## config.mk

```make
export PLATFORM = ihp-sg13g2
export DESIGN_NAME = ad7991_i2c_target
export DESIGN_NICKNAME = d
export VERILOG_FILES = /design/src/rtl/ad7991_pkg.sv /design/src/rtl/i2c_line_cond.sv /design/src/rtl/ad7991_i2c_target.sv
export SDC_FILE = /design/constraint.sdc
export NUM_CORES = 1
export LEC_CHECK = 0
export ABC_AREA = 1
export BUFFER_PORTS_ARGS = -buffer_cell sg13g2_buf_4
export CORE_MARGIN = 24
export CORE_UTILIZATION = 30
export CTS_BUF_LIST = sg13g2_buf_8
export DETAILED_ROUTE_END_ITERATION = 10
export GPL_TIMING_DRIVEN = 0
export PLACE_DENSITY = 0.54
export SYNTH_ARGS = -nofsm -noshare
export SYNTH_HDL_FRONTEND = slang
export SYNTH_HIERARCHICAL = 1
export SYNTH_SLANG_ARGS = --single-unit
export TNS_END_PERCENT = 30
```

## constraint.sdc

```tcl
create_clock -name clk -period 1.6 [get_ports clk]
set_clock_uncertainty 0.05 [all_clocks]
set_input_delay 0 -clock clk [delete_from_list [all_inputs] [get_ports clk]]
set_output_delay 0 -clock clk [all_outputs]
set_load 0.05 [all_outputs]
```

## src/rtl/ad7991_pkg.sv

```systemverilog
// Shared definitions for the AD7991 I2C target emulation: FSM states,
// default address, config/result field positions and channel helpers.
package ad7991_pkg;

    typedef enum logic [2:0] {
        ST_IDLE,
        ST_ADDR,
        ST_ADDR_ACK,
        ST_WR_DATA,
        ST_WR_ACK,
        ST_RD_DATA,
        ST_RD_ACK,
        ST_IGNORE
    } state_t;

    localparam logic [6:0] AD7991_ADDR_DEFAULT = 7'h28;

    // Channel-enable field inside the config byte (CH3..CH0 at [7:4]).
    localparam int CFG_CH_LSB = 4;
    localparam int CFG_CH_MSB = 7;

    // 16-bit conversion result: {2'b00, channel id, 12-bit data}.
    localparam int RES_CH_LSB   = 12;
    localparam int RES_CH_MSB   = 13;
    localparam int RES_DATA_MSB = 11;

    // Lowest enabled channel; channel 0 when nothing is enabled.
    function automatic logic [1:0] lowest_channel(input logic [3:0] en);
        logic [1:0] low;
        low = 2'd0;
        for (int i = 3; i >= 0; i--) begin
            if (en[i]) low = 2'(i);
        end
        return low;
    endfunction

    // Next enabled channel strictly after cur, wrapping 3->0; channel 0 when none.
    function automatic logic [1:0] next_channel(input logic [1:0] cur, input logic [3:0] en);
        logic [1:0] nxt;
        logic [1:0] cand;
        logic       found;
        nxt   = 2'd0;
        found = 1'b0;
        for (int i = 1; i <= 4; i++) begin
            cand = cur + 2'(i);
            if (!found && en[cand]) begin
                nxt   = cand;
                found = 1'b1;
            end
        end
        return nxt;
    endfunction

    // Build the AD7991 result word for one channel of the packed sample bus.
    function automatic logic [15:0] make_result(input logic [1:0] ch, input logic [47:0] samples);
        logic [11:0] d;
        logic [15:0] res;
        case (ch)
            2'd0: d = samples[11:0];
            2'd1: d = samples[23:12];
            2'd2: d = samples[35:24];
            2'd3: d = samples[47:36];
        endcase
        res = '0;
        res[RES_CH_MSB:RES_CH_LSB] = ch;
        res[RES_DATA_MSB:0]        = d;
        return res;
    endfunction

endpackage

```

## src/rtl/i2c_line_cond.sv

```systemverilog
// Input conditioning for one I2C line: synchroniser, optional glitch filter
// (I2C_GLITCH_FILTER_EN) and registered rise/fall detection.
module i2c_line_cond #(
    parameter int SYNC_STAGES = 2
`ifdef I2C_GLITCH_FILTER_EN
    , parameter int FILTER_LEN = 3
`endif
) (
    input  logic clk,
    input  logic rst_n,
    input  logic pin,
    output logic level,
    output logic rise,
    output logic fall
);

    logic [SYNC_STAGES-1:0] sync_q;
    logic                   clean;
    logic                   clean_q;

    // Metastability synchroniser; an idle I2C line is high, so reset to 1.
    always_ff @(posedge clk or negedge rst_n) begin
        if (!rst_n) begin
            sync_q <= '1;
        end else begin
            // NOTE: non-blocking keeps every stage sampling the previous stage's old value.
            sync_q <= {sync_q[SYNC_STAGES-2:0], pin};
        end
    end

`ifdef I2C_GLITCH_FILTER_EN
    localparam int CNT_W = (FILTER_LEN > 1) ? $clog2(FILTER_LEN) : 1;

    logic [CNT_W-1:0] cnt;
    logic             filt_q;

    // Accept a new line level only after FILTER_LEN consecutive differing samples.
    always_ff @(posedge clk or negedge rst_n) begin
        if (!rst_n) begin
            filt_q <= 1'b1;
            cnt    <= '0;
        end else if (sync_q[SYNC_STAGES-1] == filt_q) begin
            cnt <= '0;
        end else if (cnt == CNT_W'(FILTER_LEN - 1)) begin
            filt_q <= sync_q[SYNC_STAGES-1];
            cnt    <= '0;
        end else begin
            cnt <= cnt + 1'b1;
        end
    end

    assign clean = filt_q;
`else
    assign clean = sync_q[SYNC_STAGES-1];
`endif

    // Registered edge detect; level is the value the edges were taken against.
    always_ff @(posedge clk or negedge rst_n) begin
        if (!rst_n) begin
            clean_q <= 1'b1;
            rise    <= 1'b0;
            fall    <= 1'b0;
        end else begin
            clean_q <= clean;
            rise    <= clean & ~clean_q;
            fall    <= ~clean & clean_q;
        end
    end

    assign level = clean_q;

endmodule

```

## src/rtl/ad7991_i2c_target.sv

```systemverilog
// AD7991 I2C target emulation: address/config decoding and 2-byte conversion
// reads served from sample_data, open-drain SDA through sda_oe.
// Optional glitch filter on SCL/SDA enabled by defining I2C_GLITCH_FILTER_EN.
module ad7991_i2c_target
    import ad7991_pkg::*;
#(
    parameter logic [6:0] I2C_ADDR    = AD7991_ADDR_DEFAULT,
    parameter int         SYNC_STAGES = 2,
`ifdef I2C_GLITCH_FILTER_EN
    parameter int         FILTER_LEN  = 3,
`endif
    parameter logic [7:0] CFG_RESET   = 8'h10
) (
    input  logic        clk,
    input  logic        rst_n,
    input  logic        scl_i,
    input  logic        sda_i,
    output logic        sda_oe,
    input  logic [47:0] sample_data,
    output logic [7:0]  config_out,
    output logic        cfg_wr_pulse,
    output logic        rd_pulse,
    output logic        busy
);

    logic scl_level, scl_rise, scl_fall;
    logic sda_level, sda_rise, sda_fall;

    i2c_line_cond #(
        .SYNC_STAGES(SYNC_STAGES)
`ifdef I2C_GLITCH_FILTER_EN
        , .FILTER_LEN(FILTER_LEN)
`endif
    ) u_scl_cond (
        .clk   (clk),
        .rst_n (rst_n),
        .pin   (scl_i),
        .level (scl_level),
        .rise  (scl_rise),
        .fall  (scl_fall)
    );

    i2c_line_cond #(
        .SYNC_STAGES(SYNC_STAGES)
`ifdef I2C_GLITCH_FILTER_EN
        , .FILTER_LEN(FILTER_LEN)
`endif
    ) u_sda_cond (
        .clk   (clk),
        .rst_n (rst_n),
        .pin   (sda_i),
        .level (sda_level),
        .rise  (sda_rise),
        .fall  (sda_fall)
    );

    state_t      state;
    logic [2:0]  bit_cnt;
    logic [6:0]  shift_q;
    logic        rw;
    logic        ack_phase;   // 1 once SCL has risen inside an ACK bit
    logic        byte_sel;    // 0 = result byte 0 in flight, 1 = byte 1
    logic [1:0]  ch_ptr;
    logic [15:0] result;

    logic        start_evt;
    logic        stop_evt;
    logic [7:0]  cur_byte;
    logic [1:0]  next_ch;
    logic [3:0]  ch_en;

    assign start_evt = sda_fall & scl_level;
    assign stop_evt  = sda_rise & scl_level;
    assign cur_byte  = byte_sel ? result[7:0] : result[15:8];
    assign ch_en     = config_out[CFG_CH_MSB:CFG_CH_LSB];
    assign next_ch   = next_channel(ch_ptr, ch_en);

    // Protocol FSM: bus conditions first, then per-state bit handling.
    always_ff @(posedge clk or negedge rst_n) begin
        if (!rst_n) begin
            state        <= ST_IDLE;
            sda_oe       <= 1'b0;
            config_out   <= CFG_RESET;
            cfg_wr_pulse <= 1'b0;
            rd_pulse     <= 1'b0;
            busy         <= 1'b0;
            bit_cnt      <= '0;
            shift_q      <= '0;
            rw           <= 1'b0;
            ack_phase    <= 1'b0;
            byte_sel     <= 1'b0;
            ch_ptr       <= 2'd0;
            result       <= '0;
        end else begin
            cfg_wr_pulse <= 1'b0;
            rd_pulse     <= 1'b0;
            if (stop_evt) begin
                state  <= ST_IDLE;
                sda_oe <= 1'b0;
                busy   <= 1'b0;
            end else if (start_evt) begin
                state   <= ST_ADDR;
                sda_oe  <= 1'b0;
                bit_cnt <= '0;
            end else begin
                case (state)
                    ST_ADDR: begin
                        if (scl_rise) begin
                            shift_q <= {shift_q[5:0], sda_level};
                            bit_cnt <= bit_cnt + 1'b1;
                            if (bit_cnt == 3'd7) begin
                                if (shift_q == I2C_ADDR) begin
                                    state     <= ST_ADDR_ACK;
                                    rw        <= sda_level;
                                    busy      <= 1'b1;
                                    ack_phase <= 1'b0;
                                end else begin
                                    state <= ST_IGNORE;
                                    busy  <= 1'b0;
                                end
                            end
                        end
                    end
                    ST_ADDR_ACK, ST_WR_ACK: begin
                        if (scl_fall) begin
                            if (!ack_phase) begin
                                sda_oe <= 1'b1;
                            end else begin
                                ack_phase <= 1'b0;
                                bit_cnt   <= '0;
                                if (state == ST_ADDR_ACK && rw) begin
                                    state    <= ST_RD_DATA;
                                    byte_sel <= 1'b0;
                                    sda_oe   <= ~result[15];
                                end else begin
                                    state  <= ST_WR_DATA;
                                    sda_oe <= 1'b0;
                                end
                            end
                        end else if (scl_rise) begin
                            ack_phase <= 1'b1;
                            if (state == ST_ADDR_ACK && rw) result <= make_result(ch_ptr, sample_data);
                        end
                    end
                    ST_WR_DATA: begin
                        if (scl_rise) begin
                            shift_q <= {shift_q[5:0], sda_level};
                            bit_cnt <= bit_cnt + 1'b1;
                            if (bit_cnt == 3'd7) begin
                                config_out   <= {shift_q, sda_level};
                                cfg_wr_pulse <= 1'b1;
                                ch_ptr       <= lowest_channel(shift_q[6:3]);
                                state        <= ST_WR_ACK;
                                ack_phase    <= 1'b0;
                            end
                        end
                    end
                    ST_RD_DATA: begin
                        if (scl_fall) begin
                            if (bit_cnt == 3'd7) begin
                                sda_oe    <= 1'b0;
                                state     <= ST_RD_ACK;
                                ack_phase <= 1'b0;
                            end else begin
                                bit_cnt <= bit_cnt + 1'b1;
                                sda_oe  <= ~cur_byte[3'd6 - bit_cnt];
                            end
                        end
                    end
                    ST_RD_ACK: begin
                        if (scl_rise && !ack_phase) begin
                            if (!sda_level) begin
                                ack_phase <= 1'b1;
                                if (!byte_sel) begin
                                    byte_sel <= 1'b1;
                                end else begin
                                    rd_pulse <= 1'b1;
                                    byte_sel <= 1'b0;
                                    ch_ptr   <= next_ch;
                                    result   <= make_result(next_ch, sample_data);
                                end
                            end else begin
                                rd_pulse <= byte_sel;
                                state    <= ST_IGNORE;
                            end
                        end else if (scl_fall && ack_phase) begin
                            ack_phase <= 1'b0;
                            bit_cnt   <= '0;
                            state     <= ST_RD_DATA;
                            sda_oe    <= ~cur_byte[7];
                        end
                    end
                    default: begin
                        // IDLE and IGNORE: wait for a bus condition with SDA released.
                        sda_oe <= 1'b0;
                    end
                endcase
            end
        end
    end

endmodule
```

## ihp-sg13g2_excerpts/config.mk

```make
# From ihp-sg13g2/config.mk (excerpt)
# A value set with ?= is a default, which the design's own settings replace.
export DONT_USE_CELLS += \
sg13g2_lgcp_1 \
sg13g2_sighold \
sg13g2_slgcp_1 \
sg13g2_dfrbp_2
export IO_PLACER_V ?= Metal2
export IO_PLACER_H ?= Metal3
export MIN_ROUTING_LAYER    ?= Metal2
export MAX_ROUTING_LAYER    ?= Metal5
```

## ihp-sg13g2_excerpts/tech.lef

```lef
# From ihp-sg13g2/lef/sg13g2_tech.lef (excerpt)
LAYER Metal1
  TYPE ROUTING ;
  DIRECTION HORIZONTAL ;
  PITCH 0.42 ;
  WIDTH 0.16 ;
END Metal1
LAYER Metal2
  TYPE ROUTING ;
  DIRECTION VERTICAL ;
  PITCH 0.48 ;
  WIDTH 0.20 ;
END Metal2
LAYER Metal3
  TYPE ROUTING ;
  DIRECTION HORIZONTAL ;
  PITCH 0.42 ;
  WIDTH 0.20 ;
END Metal3
LAYER Metal4
  TYPE ROUTING ;
  DIRECTION VERTICAL ;
  PITCH 0.48 ;
  WIDTH 0.20 ;
END Metal4
LAYER Metal5
  TYPE ROUTING ;
  DIRECTION HORIZONTAL ;
  PITCH 0.42 ;
  WIDTH 0.20 ;
END Metal5
# From ihp-sg13g2/lef/sg13g2_stdcell.lef (excerpt)
SITE CoreSite
  CLASS CORE ;
  SIZE 0.48 BY 3.78 ;
END CoreSite
```

## ihp-sg13g2_excerpts/setRC.tcl

```tcl
# From ihp-sg13g2/setRC.tcl (excerpt)
# kohm/um and pF/um, for estimates until the routed wires are extracted.
set_layer_rc -layer Metal2 -resistance 2.53519E-03 -capacitance 1.69121E-04
set_layer_rc -layer Metal3 -resistance 1.54329E-03 -capacitance 1.82832E-04
set_layer_rc -layer Metal4 -resistance 6.31424E-04 -capacitance 1.66454E-04
set_layer_rc -layer Metal5 -resistance 6.84051E-04 -capacitance 8.57431E-05
set_wire_rc -signal -resistance 2.07259E-03 -capacitance 1.73072E-04
set_wire_rc -clock -resistance 2.48603E-03 -capacitance 1.44812E-04
```

## ihp-sg13g2_excerpts/cells.lib

```liberty
/* Excerpt of the cell library that the flow read, with its values unchanged. It holds, for a
   selection of cell families, the type with the most total area after synthesis of the first run.
   It also covers part of the worst setup path after layout of the first run. Some of that path's
   arcs have their delay table, in full. The other tables are samples, cut to their first index
   points. Everything else is left out. */
/* ihp-sg13g2/lib/sg13g2_stdcell_typ_1p20V_25C.lib */
library (sg13g2_stdcell_typ_1p20V_25C) {
  delay_model : table_lookup;
  capacitive_load_unit (1,pf);
  leakage_power_unit : "1pW";
  time_unit : "1ns";
  voltage_unit : "1V";
  input_threshold_pct_fall : 50;
  input_threshold_pct_rise : 50;
  nom_temperature : 25;
  nom_voltage : 1.2;
  output_threshold_pct_fall : 50;
  output_threshold_pct_rise : 50;
  slew_lower_threshold_pct_fall : 20;
  slew_lower_threshold_pct_rise : 20;
  slew_upper_threshold_pct_fall : 80;
  slew_upper_threshold_pct_rise : 80;
  operating_conditions (sg13g2_stdcell_typ_1p20V_25C) {
    process : 1;
    temperature : 25;
    voltage : 1.2;
  }
  lu_table_template (TIMING_DELAY_7x7ds1) {
    variable_1 : input_net_transition;
    variable_2 : total_output_net_capacitance;
  }
  power_lut_template (passive_POWER_7x1ds1) {
    variable_1 : input_transition_time;
  }
  cell (sg13g2_a21oi_1) {
    area : 9.072;
    cell_leakage_power : 114.477;
    pin (Y) {
      direction : "output";
      function : "!((A1*A2)+B1)";
    }
    pin (A1) {
      direction : "input";
      capacitance : 0.00301392;
    }
    pin (A2) {
      direction : "input";
      capacitance : 0.00304949;
    }
    pin (B1) {
      direction : "input";
      capacitance : 0.00287829;
    }
  }
  cell (sg13g2_buf_2) {
    area : 9.072;
    pin (X) {
      direction : "output";
      function : "A";
      timing () {
        related_pin : "A";
        timing_sense : positive_unate;
        timing_type : combinational;
        cell_fall (TIMING_DELAY_7x7ds1) {
          index_1 ("0.0186, 0.0966, 0.174, 0.3294, 0.6408, 1.263, 2.5074");
          index_2 ("0.001, 0.0468, 0.078, 0.1296, 0.216, 0.36, 0.6");
          values ( \
            "0.0610477, 0.122568, 0.157706, 0.215185, 0.311077, 0.470558, 0.736255", \
            "0.0973287, 0.160149, 0.195372, 0.252816, 0.348678, 0.508213, 0.773823", \
            "0.121182, 0.185907, 0.221283, 0.278717, 0.374545, 0.533945, 0.799671", \
            "0.154834, 0.224317, 0.259635, 0.317004, 0.4127, 0.572011, 0.837483", \
            "0.200369, 0.278554, 0.314848, 0.371552, 0.466412, 0.625818, 0.890958", \
            "0.25536, 0.348347, 0.386094, 0.442896, 0.537948, 0.696205, 0.961124", \
            "0.323575, 0.436744, 0.478766, 0.539276, 0.635419, 0.794093, 1.05872" \
          );
        }
      }
    }
    pin (A) {
      direction : "input";
      capacitance : 0.00261926;
    }
  }
  cell (sg13g2_dfrbpq_1) {
    area : 48.9888;
    cell_leakage_power : 510.516;
    pin (Q) {
      direction : "output";
      function : "IQ";
    }
    pin (CLK) {
      direction : "input";
      capacitance : 0.00276968;
      internal_power () {
        rise_power (passive_POWER_7x1ds1) {
          index_1 ("0.0186, 0.0966, 0.174");
          values ( \
            "0.0110468, 0.0106605, 0.0106869" \
          );
        }
      }
    }
    pin (D) {
      direction : "input";
      capacitance : 0.00141962;
    }
    pin (RESET_B) {
      direction : "input";
      capacitance : 0.00508666;
    }
    ff (IQ,IQN) {
      clear : "RESET_B'";
      clocked_on : "CLK";
      next_state : "D";
    }
  }
  cell (sg13g2_nand2_1) {
    area : 7.2576;
    cell_leakage_power : 81.2456;
    pin (Y) {
      direction : "output";
      function : "!(A*B)";
    }
    pin (A) {
      direction : "input";
      capacitance : 0.00288593;
    }
    pin (B) {
      direction : "input";
      capacitance : 0.00297812;
    }
  }
  cell (sg13g2_nand3_1) {
    area : 9.072;
    pin (Y) {
      direction : "output";
      function : "!(A*B*C)";
      timing () {
        related_pin : "B";
        timing_sense : negative_unate;
        timing_type : combinational;
        cell_rise (TIMING_DELAY_7x7ds1) {
          index_1 ("0.0186, 0.0966, 0.174, 0.3294, 0.6408, 1.263, 2.5074");
          index_2 ("0.001, 0.0234, 0.039, 0.0648, 0.108, 0.18, 0.3");
          values ( \
            "0.0295372, 0.0930953, 0.136422, 0.208544, 0.327595, 0.527243, 0.85908", \
            "0.057047, 0.136423, 0.18092, 0.252667, 0.372284, 0.571684, 0.903882", \
            "0.0721303, 0.171405, 0.220565, 0.294749, 0.414805, 0.614123, 0.946171", \
            "0.0919035, 0.226326, 0.287454, 0.373062, 0.500542, 0.702267, 1.03455", \
            "0.116275, 0.306293, 0.388494, 0.499949, 0.652717, 0.873069, 1.21365", \
            "0.142293, 0.409546, 0.527117, 0.676919, 0.880621, 1.15463, 1.53984", \
            "0.164137, 0.535143, 0.703779, 0.922972, 1.20536, 1.57533, 2.06682" \
          );
        }
      }
    }
    pin (A) {
      direction : "input";
      capacitance : 0.00287977;
    }
    pin (B) {
      direction : "input";
      capacitance : 0.00300949;
    }
    pin (C) {
      direction : "input";
      capacitance : 0.00297917;
    }
  }
  cell (sg13g2_o21ai_1) {
    area : 9.072;
    cell_leakage_power : 126.64;
    pin (Y) {
      direction : "output";
      function : "!((A1+A2)*B1)";
    }
    pin (A1) {
      direction : "input";
      capacitance : 0.00337155;
    }
    pin (A2) {
      direction : "input";
      capacitance : 0.0033406;
    }
    pin (B1) {
      direction : "input";
      capacitance : 0.00320963;
    }
  }
}
```

### After elaboration in Yosys (flattened, before gate mapping)

Cells that the tools add are included.

* input port bits: 52
* logic and storage cells: 239
* register bits after elaboration: 56

* bitwise logic cells: 15
* muxes and demuxes: 108
* reduce and logical (&&, ||, !) cells: 33
* add/sub/neg operators: 5
* magnitude comparators: 5
* equality and inequality tests: 52

Operators by type and width (number)
* 16-bit 2-to-1 mux: 6
* 12-bit one-hot mux with 4 select lines: 2
* 3-bit 2-to-1 mux: 23
* 1-bit 2-to-1 mux: 51
* 16-bit one-hot mux with 2 select lines: 1
* 2-bit 2-to-1 mux: 13
* 4-bit inequality test (second input constant): 6
* 11-bit AND reduction: 2
* 2-bit inequality test (second input constant): 9
* 3-bit inequality test (second input constant): 6
* 9-bit AND reduction: 2
* 4-bit by 3-bit inequality test with 1-bit output (second input constant): 4
* 8-bit AND reduction: 2
* 3-bit one-hot mux with 5 select lines: 1
* 3-bit == test (second input constant): 4
* 2-bit by 3-bit < comparator with 1-bit output (second input constant): 4
* 2-bit by 1-bit inequality test with 1-bit output (second input constant): 6
* 3-bit one-hot mux with 4 select lines: 1
* 5-bit AND reduction: 2
* 2-bit nonzero test: 5
* 5-bit nonzero test: 2
* 3-bit by 1-bit inequality test with 1-bit output (second input constant): 3
* 1-bit inverter: 9
* 1-bit binary-select mux with 2-bit select: 4
* other kinds (27): 50

### Depth between registers and ports, before layout

Gate-level depths: netlist of the first run.

* depth after elaboration: 19
* gate-level depth with buffers: 17

### Cells and area by module

Netlist of the first run, hierarchy kept.

Modules (own cells, without submodules)
* ad7991_i2c_target: seq. area each 2155.5 um^2, cells an instance 526, instances 1, area an instance 6270.1 um^2
* i2c_line_cond: seq. area each 244.9 um^2, cells an instance 10, instances 2, area an instance 290.3 um^2

### Worst setup path after synthesis of the first run

Ideal clock, no wire load.

* path type: register to register
* from: register config_out[5]
* to: register result[6]
* setup time: 0.117 ns
* clock period less this slack: 1.408 ns
* arrival time: 1.241 ns
* path buffers: 1
* cell stages (with the launch flop): 16
* slack: 0.192 ns
* path through: dfrbpq_1 nand2_2 inv_1 nor2_1 nor2_1 nor2_1 nand3_1 nand2_1 nand2_2 nor2_2 buf_4 nand2_1 nor2b_1 nand2_1 nand2_1 nand2_1

* word-level cells in the longest chain between the ends: 18

Ends and longest elaborated chain
* start: declaration: line ad7991_i2c_target.sv:20 `output logic [7:0] config_out,`
* start signal: assignment: line ad7991_i2c_target.sv:150 `config_out <= {shift_q, sda_level};`
* 1-bit binary-select mux with 2-bit select: line ad7991_pkg.sv:46 `if (!found && en[cand]) begin`
* 1-bit 2-to-1 mux (not written as such): line ad7991_pkg.sv:46
* 1-bit 2-to-1 mux: line ad7991_pkg.sv:46
* 1-bit logical NOT: line ad7991_pkg.sv:46
* 1-bit logical AND: line ad7991_pkg.sv:46
* 1-bit 2-to-1 mux: line ad7991_pkg.sv:46
* 1-bit logical NOT: line ad7991_pkg.sv:46
* 1-bit logical AND: line ad7991_pkg.sv:46
* [... 2 more ...]
* 1-bit logical AND: line ad7991_pkg.sv:46
* 2-bit 2-to-1 mux *: line ad7991_pkg.sv:46
* 2-bit == test (tied with other cells): line ad7991_pkg.sv:58 `case (ch)`
* 12-bit one-hot mux with 4 select lines *: line ad7991_pkg.sv:58
* 16-bit 2-to-1 mux *: line ad7991_i2c_target.sv:174 `if (!byte_sel) begin`
* 16-bit 2-to-1 mux *: line ad7991_i2c_target.sv:172 `if (!sda_level) begin`
* 16-bit 2-to-1 mux *: line ad7991_i2c_target.sv:171 `if (scl_rise && !ack_phase) begin`
* 16-bit one-hot mux with 2 select lines *: line ad7991_i2c_target.sv:106 `case (state)`
* end signal: assignment: line ad7991_i2c_target.sv:142 `if (state == ST_ADDR_ACK && rw) result <= make_result(ch_ptr, sample_data);`
* end signal: assignment: line ad7991_i2c_target.sv:180 `result <= make_result(next_ch, sample_data);`
* end: declaration: line ad7991_i2c_target.sv:64 `logic [15:0] result;`

Mark *: on every way between the ends. The rest lies on a longest branch, timed or not. The select of a mux whose other input is x is not followed.
A chain may end at the register's enable or synchronous reset.

### Worst setup path in the final report of the first run

* from: register ch_ptr[0]
* to: register result[4]

* word-level cells in the longest chain between the ends: 19

Ends and longest elaborated chain
* start: declaration: line ad7991_i2c_target.sv:63 `logic [1:0] ch_ptr;`
* start signal: assignment: line ad7991_i2c_target.sv:152 `ch_ptr <= lowest_channel(shift_q[6:3]);`
* start signal: assignment: line ad7991_i2c_target.sv:179 `ch_ptr <= next_ch;`
* 2-bit by 1-bit adder with 2-bit output: line ad7991_pkg.sv:45 `cand = cur + 2'(i);`
* 1-bit binary-select mux with 2-bit select: line ad7991_pkg.sv:46
* 1-bit 2-to-1 mux (not written as such): line ad7991_pkg.sv:46
* 1-bit 2-to-1 mux: line ad7991_pkg.sv:46
* 1-bit logical NOT: line ad7991_pkg.sv:46
* 1-bit logical AND: line ad7991_pkg.sv:46
* 1-bit 2-to-1 mux: line ad7991_pkg.sv:46
* 1-bit logical NOT: line ad7991_pkg.sv:46
* [... 3 more ...]
* 1-bit logical AND: line ad7991_pkg.sv:46
* 2-bit 2-to-1 mux: line ad7991_pkg.sv:46
* 2-bit == test (tied with other cells): line ad7991_pkg.sv:58
* 12-bit one-hot mux with 4 select lines: line ad7991_pkg.sv:58
* 16-bit 2-to-1 mux: line ad7991_i2c_target.sv:174
* 16-bit 2-to-1 mux: line ad7991_i2c_target.sv:172
* 16-bit 2-to-1 mux: line ad7991_i2c_target.sv:171
* 16-bit one-hot mux with 2 select lines *: line ad7991_i2c_target.sv:106

Marked as above.

### Use of the excerpt's cells after synthesis of the first run

Instances and area
* dfrbpq_1: number 54, area of all instances 2645.4 um^2
* nand2_1: number 145, area of all instances 1052.4 um^2
* a21oi_1: number 51, area of all instances 462.7 um^2
* o21ai_1: number 33, area of all instances 299.4 um^2
* nand3_1: number 32, area of all instances 290.3 um^2
* buf_2: number 4, area of all instances 36.3 um^2
* other types (23): number 227, area of all instances 2064.3 um^2
* total: number 546, area of all instances 6850.7 um^2

### Worst setup path after layout of the first run, arc by arc

Extracted parasitics: loads include the wires, and delays are computed at the effective capacitance, not at the whole load.

* path type: register to register
* clock arrival at the launching flip-flop: 0.1772 ns

Arcs
* dfrbpq_2: pins CLK->Q, edge in and out rise->fall, wire delay to the input 0.0000 ns, input slew 0.0314 ns, fanout 2, load 0.0332 pF, cell delay 0.2164 ns, arrival at the output 0.3936 ns
* buf_16: pins A->X, edge in and out fall->fall, wire delay to the input 0.0007 ns, input slew 0.0635 ns, fanout 2, load 0.0260 pF, cell delay 0.0888 ns, arrival at the output 0.4832 ns
* buf_16: pins A->X, edge in and out fall->fall, wire delay to the input 0.0006 ns, input slew 0.0223 ns, fanout 7, load 0.0285 pF, cell delay 0.0697 ns, arrival at the output 0.5535 ns
* o21ai_1: pins A1->Y, edge in and out fall->rise, wire delay to the input 0.0001 ns, input slew 0.0213 ns, fanout 3, load 0.0158 pF, cell delay 0.1715 ns, arrival at the output 0.7251 ns
* nand2_2: pins B->Y, edge in and out rise->fall, wire delay to the input 0.0003 ns, input slew 0.1884 ns, fanout 2, load 0.0113 pF, cell delay 0.1025 ns, arrival at the output 0.8279 ns
* nor2_2: pins B->Y, edge in and out fall->rise, wire delay to the input 0.0002 ns, input slew 0.0621 ns, fanout 1, load 0.0096 pF, cell delay 0.0716 ns, arrival at the output 0.8997 ns
* nand2_2: pins A->Y, edge in and out rise->fall, wire delay to the input 0.0002 ns, input slew 0.0620 ns, fanout 2, load 0.0083 pF, cell delay 0.0572 ns, arrival at the output 0.9572 ns
* nand3_1: pins B->Y, edge in and out fall->rise, wire delay to the input 0.0001 ns, input slew 0.0431 ns, fanout 1, load 0.0063 pF, cell delay 0.0544 ns, arrival at the output 1.0116 ns
* nand2_2: pins B->Y, edge in and out rise->fall, wire delay to the input 0.0000 ns, input slew 0.0476 ns, fanout 4, load 0.0317 pF, cell delay 0.1118 ns, arrival at the output 1.1235 ns
* buf_2: pins A->X, edge in and out fall->fall, wire delay to the input 0.0010 ns, input slew 0.1059 ns, fanout 2, load 0.0123 pF, cell delay 0.1157 ns, arrival at the output 1.2401 ns
* nor2_2: pins B->Y, edge in and out fall->rise, wire delay to the input 0.0001 ns, input slew 0.0335 ns, fanout 2, load 0.0136 pF, cell delay 0.0748 ns, arrival at the output 1.3150 ns
* buf_8: pins A->X, edge in and out rise->rise, wire delay to the input 0.0001 ns, input slew 0.0732 ns, fanout 5, load 0.0390 pF, cell delay 0.0972 ns, arrival at the output 1.4124 ns
* nand2_2: pins A->Y, edge in and out rise->fall, wire delay to the input 0.0004 ns, input slew 0.0339 ns, fanout 1, load 0.0039 pF, cell delay 0.0385 ns, arrival at the output 1.4512 ns
* nor2b_2: pins B_N->Y, edge in and out fall->fall, wire delay to the input 0.0000 ns, input slew 0.0270 ns, fanout 1, load 0.0072 pF, cell delay 0.0821 ns, arrival at the output 1.5334 ns
* nand2_2: pins A->Y, edge in and out fall->rise, wire delay to the input 0.0000 ns, input slew 0.0288 ns, fanout 1, load 0.0083 pF, cell delay 0.0339 ns, arrival at the output 1.5673 ns
* nand2_2: pins A->Y, edge in and out rise->fall, wire delay to the input 0.0001 ns, input slew 0.0417 ns, fanout 1, load 0.0155 pF, cell delay 0.0675 ns, arrival at the output 1.6349 ns
* nand2_2: pins A->Y, edge in and out fall->rise, wire delay to the input 0.0004 ns, input slew 0.0614 ns, fanout 1, load 0.0040 pF, cell delay 0.0359 ns, arrival at the output 1.6712 ns

* arrival time: 1.6712 ns
* data required time: 1.6089 ns
* slack: -0.0623 ns

==> results of run 1 <==
worst min path at each step:
stage                         start              endpoint  slack, ns  cells past startpoint
detailed placement            sda_i  u_sda_cond/sync_q[0]       0.07                      2
global route        sample_data[41]             result[5]       0.07                      5
finish              sample_data[13]             result[1]       0.08                      5
CTS                 sample_data[41]             result[5]       0.07                      5
floorplan                     scl_i  u_scl_cond/sync_q[0]     0.0008                      1
global placement              sda_i  u_sda_cond/sync_q[0]       0.07                      2
kinds of logic (layout without fill, tap and decap cells):
kind of cell | after synthesis | after routing | share of synthesized area, %
AND/OR/NAND/NOR | 304 | 304 | 36.6
AO/OA/AOI/OAI | 107 | 107 | 15.2
flip-flops | 54 | 54 | 38.6
XOR/XNOR | 1 | 1 | 0.212
multiplexers | 1 | 1 | 0.265
buffers and inverters | 79 | 201 | 9.08
through the flow:
stage | util, % | setup slack, ns | total power [µW] | setup TNS (ns) | instance area, µm²
after global routing | 39.5 | -0.231 | 8130 | -2.54 | 8770
after floorplan | - | 0.192 | 4970 | 0 | 6850
after global placement | 35.0 | -0.0539 | 5810 | -0.251 | 7770
after detailed placement | 35.9 | -0.465 | 5970 | -5.98 | 7970
after CTS | 38.6 | -0.0789 | 7290 | -0.701 | 8580
final | 39.5 | -0.0623 | 7660 | -0.386 | 8770
flip-flops by register name, summed over array words and instances (netlist names), 2 cells and up:
| signal | cells |
|---|---|
| result | 14 |
| config_out | 8 |
| shift_q | 7 |
| bit_cnt | 3 |
| state | 3 |
| ch_ptr | 2 |
| u_scl_cond/sync_q | 2 |
| u_sda_cond/sync_q | 2 |
worst reg2reg max path, stage by stage, from the launching register on:
cell	delay, ns
dfrbpq_2	0.22
buf_16	0.09
buf_16	0.07
o21ai_1	0.17
nand2_2	0.10
nor2_2	0.07
nand2_2	0.06
nand3_1	0.05
nand2_2	0.11
buf_2	0.12
nor2_2	0.07
buf_8	0.10
nand2_2	0.04
nor2b_2	0.08
nand2_2	0.03
nand2_2	0.07
nand2_2	0.04
area by class of cell:
type	instances	area (µm²)
fill	1461	13500
inverter	53	316
timing repair buffer	112	1540
buffer	25	321
sequential	54	2650
multi-input combinational	413	3710
clock inverter	2	10.9
clock buffer	9	212
Yosys cell counts (all sizes together):
cell and count:
a21o 4, nand2b 7, buf 26, or3 1
nand4 11, a22oi 13, nor3 11, nor2 52
inv 53, or2 2, o21ai 33, a21oi 51
a221oi 6, nand3 32, mux2 1, nor4 4
dfrbpq 54, xnor2 1, nor2b 26, nand2 158
what timing repair did:
action | CTS | global route
setup buffers | 14 | 5
pin swaps | 13 | 7
endpoints found under the hold margin | 2 | 0
setup endpoints to repair | 16 | 26
gates resized for setup | 46 | 34
hold buffers | 2 | 0
cloned | 0 | 0
routing by layer:
metal	part of all wire, %	GRT usage (%)
Metal2	53	14.5
Metal5	0	0
Metal4	2.2	0
Metal3	45	9.75
power by group through the flow:
| stage | Sequential (µW) | Combinational, µW | Clock, µW |
|---|---|---|---|
| 2_1_floorplan | 2610 | 2360 | 0 |
| 3_3_place_gp | 2610 | 3200 | 0 |
| 3_5_place_dp | 2610 | 3360 | 0 |
| 4_1_cts | 2590 | 3930 | 768 |
| 5_1_grt | 2640 | 4670 | 821 |
| 6_report | 2610 | 4310 | 747 |
==> flow_summary_export.csv, run 1 <==
group,metric,value,unit
sta,max_clock_freq,0.602,GHz
sta,fanout_violations,0,
sta,final_max_slew_viol_count,0,
detailed_routing,wirelength,17600,µm
critical_path,cp_cell_sequence,"buf_16 -> buf_16 -> o21ai_1 -> nand2_2 -> nor2_2 -> nand2_2 -> nand3_1 -> nand2_2 -> buf_2 -> nor2_2 -> buf_8 -> nand2_2 -> nor2b_2 -> nand2_2 -> nand2_2 -> nand2_2",
logic_synthesis,yosys.area.top_type,"dfrbpq_1",
die,fp-row-count,39,
final_layout,drive_gt1_share,26.8,%
final_layout,antenna_cells,0,
clock_network,path_clk_slew,0.03,ns
logic_synthesis,ys_top_cells_by_area,"dfrbpq_1 (39%), nand2_1 (15%), a21oi_1 (6.8%), o21ai_1 (4.4%), nand3_1 (4.2%)",
logic_synthesis,synth_warnings,5,
sta,slew_headroom,90.4,%
power_and_ir_drop,swShare,36.9,%
critical_path,path_delay_family,"simple AND/OR/NAND/NOR gates",
clock_network,cts_root_buf,"buf_8",
critical_path,reg2regPathDepth,16,
die,dieArea,39600,µm²
sta,tightest_slew,0.242,ns
placed_design,dp_cells,637,
critical_path,cp_data_arrival_time,1.67,ns
grt,track_usage,5.94,%
detailed_routing,drt_pre_antenna_iters,4,
logic_synthesis,syn-cell-area,6850,µm²
critical_path,end_kind,"flip-flop",
detailed_routing,viasPerCell,6.02,
final_layout,final_cells,668,
die,initial_core_util,30.8,%
detailed_routing,detail_route.drc_violations,0,
logic_synthesis,synth_cell_types,29,
sta,layout_worst_path_cycle_share,104,%
critical_path,cp-endpoint,"result[4]",
clock_network,cts_tree,"done",
grt,overflow,0,
logic_synthesis,syn_area_per_cell,12.5,µm²
die,coreArea,22200,µm²
final_layout,final_cell_mix,"nand2_1 (123), buf_4 (71), dfrbpq_1 (52)",
die,tap_cells,0,
detailed_routing,ant_nets,0,
critical_path,r2r-end,"result[4]",
sta,rsz0062_at_grt,"true",
critical_path,critical_path_required,1.61,ns
power_and_ir_drop,irDropWorstVdd,17.3,mV
job,cap_violations,0,
final_layout,area.growth.synth_to_final,28.0,%
detailed_routing,metal4_wirelength,387,µm
critical_path,start_kind,"flip-flop",
placed_design,gp_congestion,0.529,
grt,grt_pass1_wl,27100,µm
final_layout,final_common_cell,"nand2_1",
sta,setup_viol,11,
logic_synthesis,yosysTopAreaCellShare,38.6,%
logic_synthesis,ys_seq_area_share,38.6,%
die,die_w,199,µm
critical_path,cpMaxStageDelayCell,"dfrbpq_2",
die,dieHeight,199,µm
power_and_ir_drop,p_per_area,873,nW/µm²
critical_path,cp-startpoint,"ch_ptr[0]",
sta,fin_ws,-0.0623,ns
placed_design,port-buffer-count,63,
detailed_routing,wl_per_cell,26.3,µm
die,num_io_pins,64,
outcome,status,"complete, but fails checks",
sta,hold_viol_final,0,
detailed_routing,dr_wl_metal3,7890,µm
critical_path,path_class,"flip-flop to flip-flop",
clock_network,clk_latency,0.18,ns
detailed_routing,vias,4019,
logic_synthesis,ys_seq_elements,54,
sta,holdWs,0.0771,ns
power_and_ir_drop,clockPowerShare,9.8,%
clock_network,h-tree-depth,3,
clock_network,cts_sinks,54,
grt,grt_pass1_vias,4096,
final_layout,nets,720,
grt,grt_max_degree,9,
placed_design,dp_hpwl,14000,µm
grt,grt_antenna_before_repair,0,
sta,period_needed,1.66,ns
logic_synthesis,syn_inst,546,
detailed_routing,drt_iter0_markers,232,
critical_path,cp_num_buf_inv,4,
hold_path,hp-class,"input pin to flip-flop",
logic_synthesis,synth_nets,598,
critical_path,cp.depth,16,
critical_path,critPathMaxFanout,7,
outcome,violations,"negative setup slack",
power_and_ir_drop,seqPwrFrac,34.0,%
power_and_ir_drop,switching_power,2820,µW
critical_path,cpPeakStageDelay,0.22,ns
clock_network,numCtsBuffers,9,
power_and_ir_drop,p_leak,0.885,µW
critical_path,cp_common_cell,"nand2_2",
critical_path,rr_startpoint,"ch_ptr[0]",
critical_path,reg2reg_slack,-0.06,ns
clock_network,clockBufferDepth,2,
power_and_ir_drop,p_int,4830,µW
detailed_routing,metal2Wirelength,9280,µm
power_and_ir_drop,p_comb_share,56.2,%
(Power assumes the default switching activity.)
==> inputs of run 2 (changes only) <==
--- a/config.mk
+++ b/config.mk
@@ -15,6 +15,5 @@
 export PLACE_DENSITY = 0.54
 export SYNTH_ARGS = -nofsm -noshare
 export SYNTH_HDL_FRONTEND = slang
-export SYNTH_HIERARCHICAL = 1
 export SYNTH_SLANG_ARGS = --single-unit
 export TNS_END_PERCENT = 30
==> flow_summary_export.csv, run 2 <==
group,metric,value,unit
detailed_routing,ant_nets,0,
critical_path,reg2reg_slack,-0.03,ns
sta,fin_ws,-0.0313,ns
die,dieArea,39900,µm²
detailed_routing,vias,4071,
final_layout,largest_reg_flops,14,
logic_synthesis,yosys.area.top_type,"dfrbpq_1",
logic_synthesis,ys_seq_area_share,38.3,%
final_layout,final_cell_mix,"nand2_1 (80), buf_4 (66), nand2_2 (58)",
final_layout,area.growth.synth_to_final,29.5,%
clock_network,cts_sinks,54,
detailed_routing,wl_per_cell,27.0,µm
outcome,status,"complete, but fails checks",
placed_design,port-buffer-count,63,
detailed_routing,drt_pre_antenna_iters,5,
clock_network,numCtsBuffers,9,
critical_path,critPathMaxFanout,8,
power_and_ir_drop,fin_total_pwr,8230,µW
die,die_w,200,µm
clock_network,clockBufferDepth,2,
grt,grt_max_degree,9,
placed_design,dp_hpwl,13900,µm
critical_path,path_delay_family,"simple AND/OR/NAND/NOR gates",
logic_synthesis,syn-cell-area,6910,µm²
critical_path,end_kind,"flip-flop",
logic_synthesis,synth_cell_types,29,
hold_path,min_from,"sample_data[41]",
critical_path,cp_common_cell,"nand2_2",
critical_path,cp_num_buf_inv,3,
final_layout,top_register,"result",
final_layout,drive_gt1_share,31.6,%
clock_network,cts_root_buf,"buf_8",
hold_path,worstHoldPathCells,5,
detailed_routing,detail_route.drc_violations,0,
detailed_routing,metal2Wirelength,9150,µm
power_and_ir_drop,p_per_area,919,nW/µm²
logic_synthesis,ys_top_cells_by_count,"nand2_1 (102), inv_1 (55), nor2_1 (55)",
logic_synthesis,synth_warnings,1,
grt,overflow,0,
critical_path,rr_startpoint,"ch_ptr[1]",
grt,grt_antenna_before_repair,0,
hold_path,hold_end,"result[5]",
detailed_routing,dr_wl_metal3,8130,µm
sta,hold_viol_final,0,
die,num_io_pins,64,
final_layout,nets,720,
detailed_routing,drt_iter0_markers,272,
detailed_routing,wirelength,18000,µm
die,dieHeight,200,µm
logic_synthesis,syn_inst,540,
logic_synthesis,syn_area_per_cell,12.8,µm²
clock_network,path_clk_slew,0.03,ns
sta,fanout_violations,0,
outcome,violations,"negative setup slack",
critical_path,reg2regPathDepth,15,
critical_path,start_kind,"flip-flop",
grt,track_usage,5.99,%
final_layout,antenna_cells,0,
sta,period_needed,1.63,ns
sta,setup_viol,5,
sta,layout_worst_path_cycle_share,102,%
logic_synthesis,ys_seq_elements,54,
clock_network,cts_tree,"done",
detailed_routing,viasPerCell,6.09,
logic_synthesis,synthFlopType,"dfrbpq_1",
critical_path,critical_path_required,1.61,ns
job,cap_violations,0,
sta,rsz0062_at_grt,"true",
die,coreArea,22400,µm²
placed_design,gp_congestion,0.503,
critical_path,cp_cell_sequence,"buf_8 -> buf_8 -> xnor2_1 -> nor2_2 -> nor2_2 -> nand3_1 -> nand2_1 -> nand2_2 -> buf_8 -> nand2_2 -> nor2_2 -> a21oi_2 -> nand2_2 -> nand2_2 -> nand2_2",
clock_network,clk_latency,0.18,ns
sta,holdWs,0.0472,ns
detailed_routing,metal4_wirelength,732,µm
clock_network,h-tree-depth,3,
critical_path,cp.depth,15,
hold_path,hp-class,"input pin to flip-flop",
grt,grt_pass1_wl,27600,µm
critical_path,cpMaxStageDelayCell,"dfrbpq_1",
die,fp-row-count,39,
logic_synthesis,yosysTopAreaCellShare,38.3,%
sta,tightest_slew,0.246,ns
final_layout,final_common_cell,"nand2_1",
critical_path,r2r-end,"result[4]",
critical_path,cp_data_arrival_time,1.64,ns
critical_path,cpPeakStageDelay,0.19,ns
logic_synthesis,synthMostInstantiatedCell,"nand2_1",
logic_synthesis,synth_nets,592,
sta,slew_headroom,90.2,%
sta,max_clock_freq,0.613,GHz
power_and_ir_drop,irDropWorstVdd,12.3,mV
grt,grt_pass1_vias,4215,
logic_synthesis,ys_top_cells_by_area,"dfrbpq_1 (38%), nand2_1 (11%), a21oi_1 (7.0%), nor2_1 (5.8%), nand2_2 (5.7%)",
die,tap_cells,0,
die,initial_core_util,30.9,%
power_and_ir_drop,p_leak,0.889,µW
critical_path,path_class,"flip-flop to flip-flop",
final_layout,reg_top3,"result x14, config_out x8, shift_q x7",
sta,final_max_slew_viol_count,0,
==> run 2: cell count changes in the layout (fill, tap and decap cells not counted), sizes merged, moves of 3 or more <==
cell,delta
nand3b,+3
nand4,-5
o21ai,+4
inv,+7
nand2,-20
a221oi,+5
nor2,+22
nand2b,-6
nor2b,-5
nor3,-5
==> run 2: layout make-up <==
class                   instances  area [µm²]
plain buffers                  22         296
clock buffers                   9         212
clock inverters                 2        10.9
fillers                      1457       13400
inverters                      60         350
multi-input cells             403        3800
flip-flops and latches         54        2650
repair buffers                118        1630
==> run 2: cell families (layout without fill, tap and decap cells) <==
logic type	after synthesis	count (layout)	synth area share, %
DFF	54	54	38.3
buffers and inverters	83	211	9.40
and+or+nand+nor	285	285	35.4
AOI/OAI and AO/OA	116	116	16.6
xor gates and xnor gates	2	2	0.420
==> run 2: per-stage QoR <==
| step | setup slack [ns] | TNS, ns | instances | util (%) | instance area (µm²) |
|---|---|---|---|---|---|
| after floorplan | 0.194 | 0 | 540 | - | 6910 |
| after global placement | 0.00359 | 0 | 603 | 35.0 | 7830 |
| after detailed placement | -0.421 | -5.45 | 630 | 35.9 | 8020 |
| after CTS | -0.00447 | -0.00552 | 666 | 39.3 | 8780 |
| after global routing | -0.163 | -1.80 | 668 | 40.0 | 8950 |
| final | -0.0313 | -0.0541 | 668 | 40.0 | 8950 |
==> run 2: where the power goes <==
| group | switching, µW | internal (µW) |
|---|---|---|
| sequential | 167 | 2380 |
| clock | 338 | 418 |
| combinational | 2670 | 2250 |
==> run 2: worst register-to-register path, stage by stage (launching register included) <==
cell	delay (ns)
dfrbpq_1	0.19
buf_8	0.08
buf_8	0.08
xnor2_1	0.17
nor2_2	0.09
nor2_2	0.11
nand3_1	0.09
nand2_1	0.06
nand2_2	0.11
buf_8	0.11
nand2_2	0.10
nor2_2	0.07
a21oi_2	0.07
nand2_2	0.06
nand2_2	0.05
nand2_2	0.04
==> run 2: how the worst max path moves through the flow <==
stage                   from   endpoint
2_1_floorplan  config_out[7]  result[6]
3_3_place_gp       ch_ptr[0]  result[4]
3_5_place_dp       ch_ptr[0]  result[4]
4_1_cts            ch_ptr[0]  result[8]
5_1_grt            ch_ptr[0]  result[8]
6_report           ch_ptr[1]  result[4]
==> run 2: timing repair <==
item	CTS	global route
endpoints found under the hold margin	3	0
pin swaps	29	24
gates resized for setup	59	30
endpoints found under the setup margin	16	29
setup buffers	22	3
hold buffers	3	0
==> run 2: metal layers <==
layer | vias up | share of wire [%] | GRT usage [%]
Metal1 | 2082 | - | -
Metal2 | 1850 | 51 | 14.3
Metal3 | 139 | 45 | 9.97
Metal4 | 0 | 4.1 | 0.223
Metal5 | - | 0 | 0
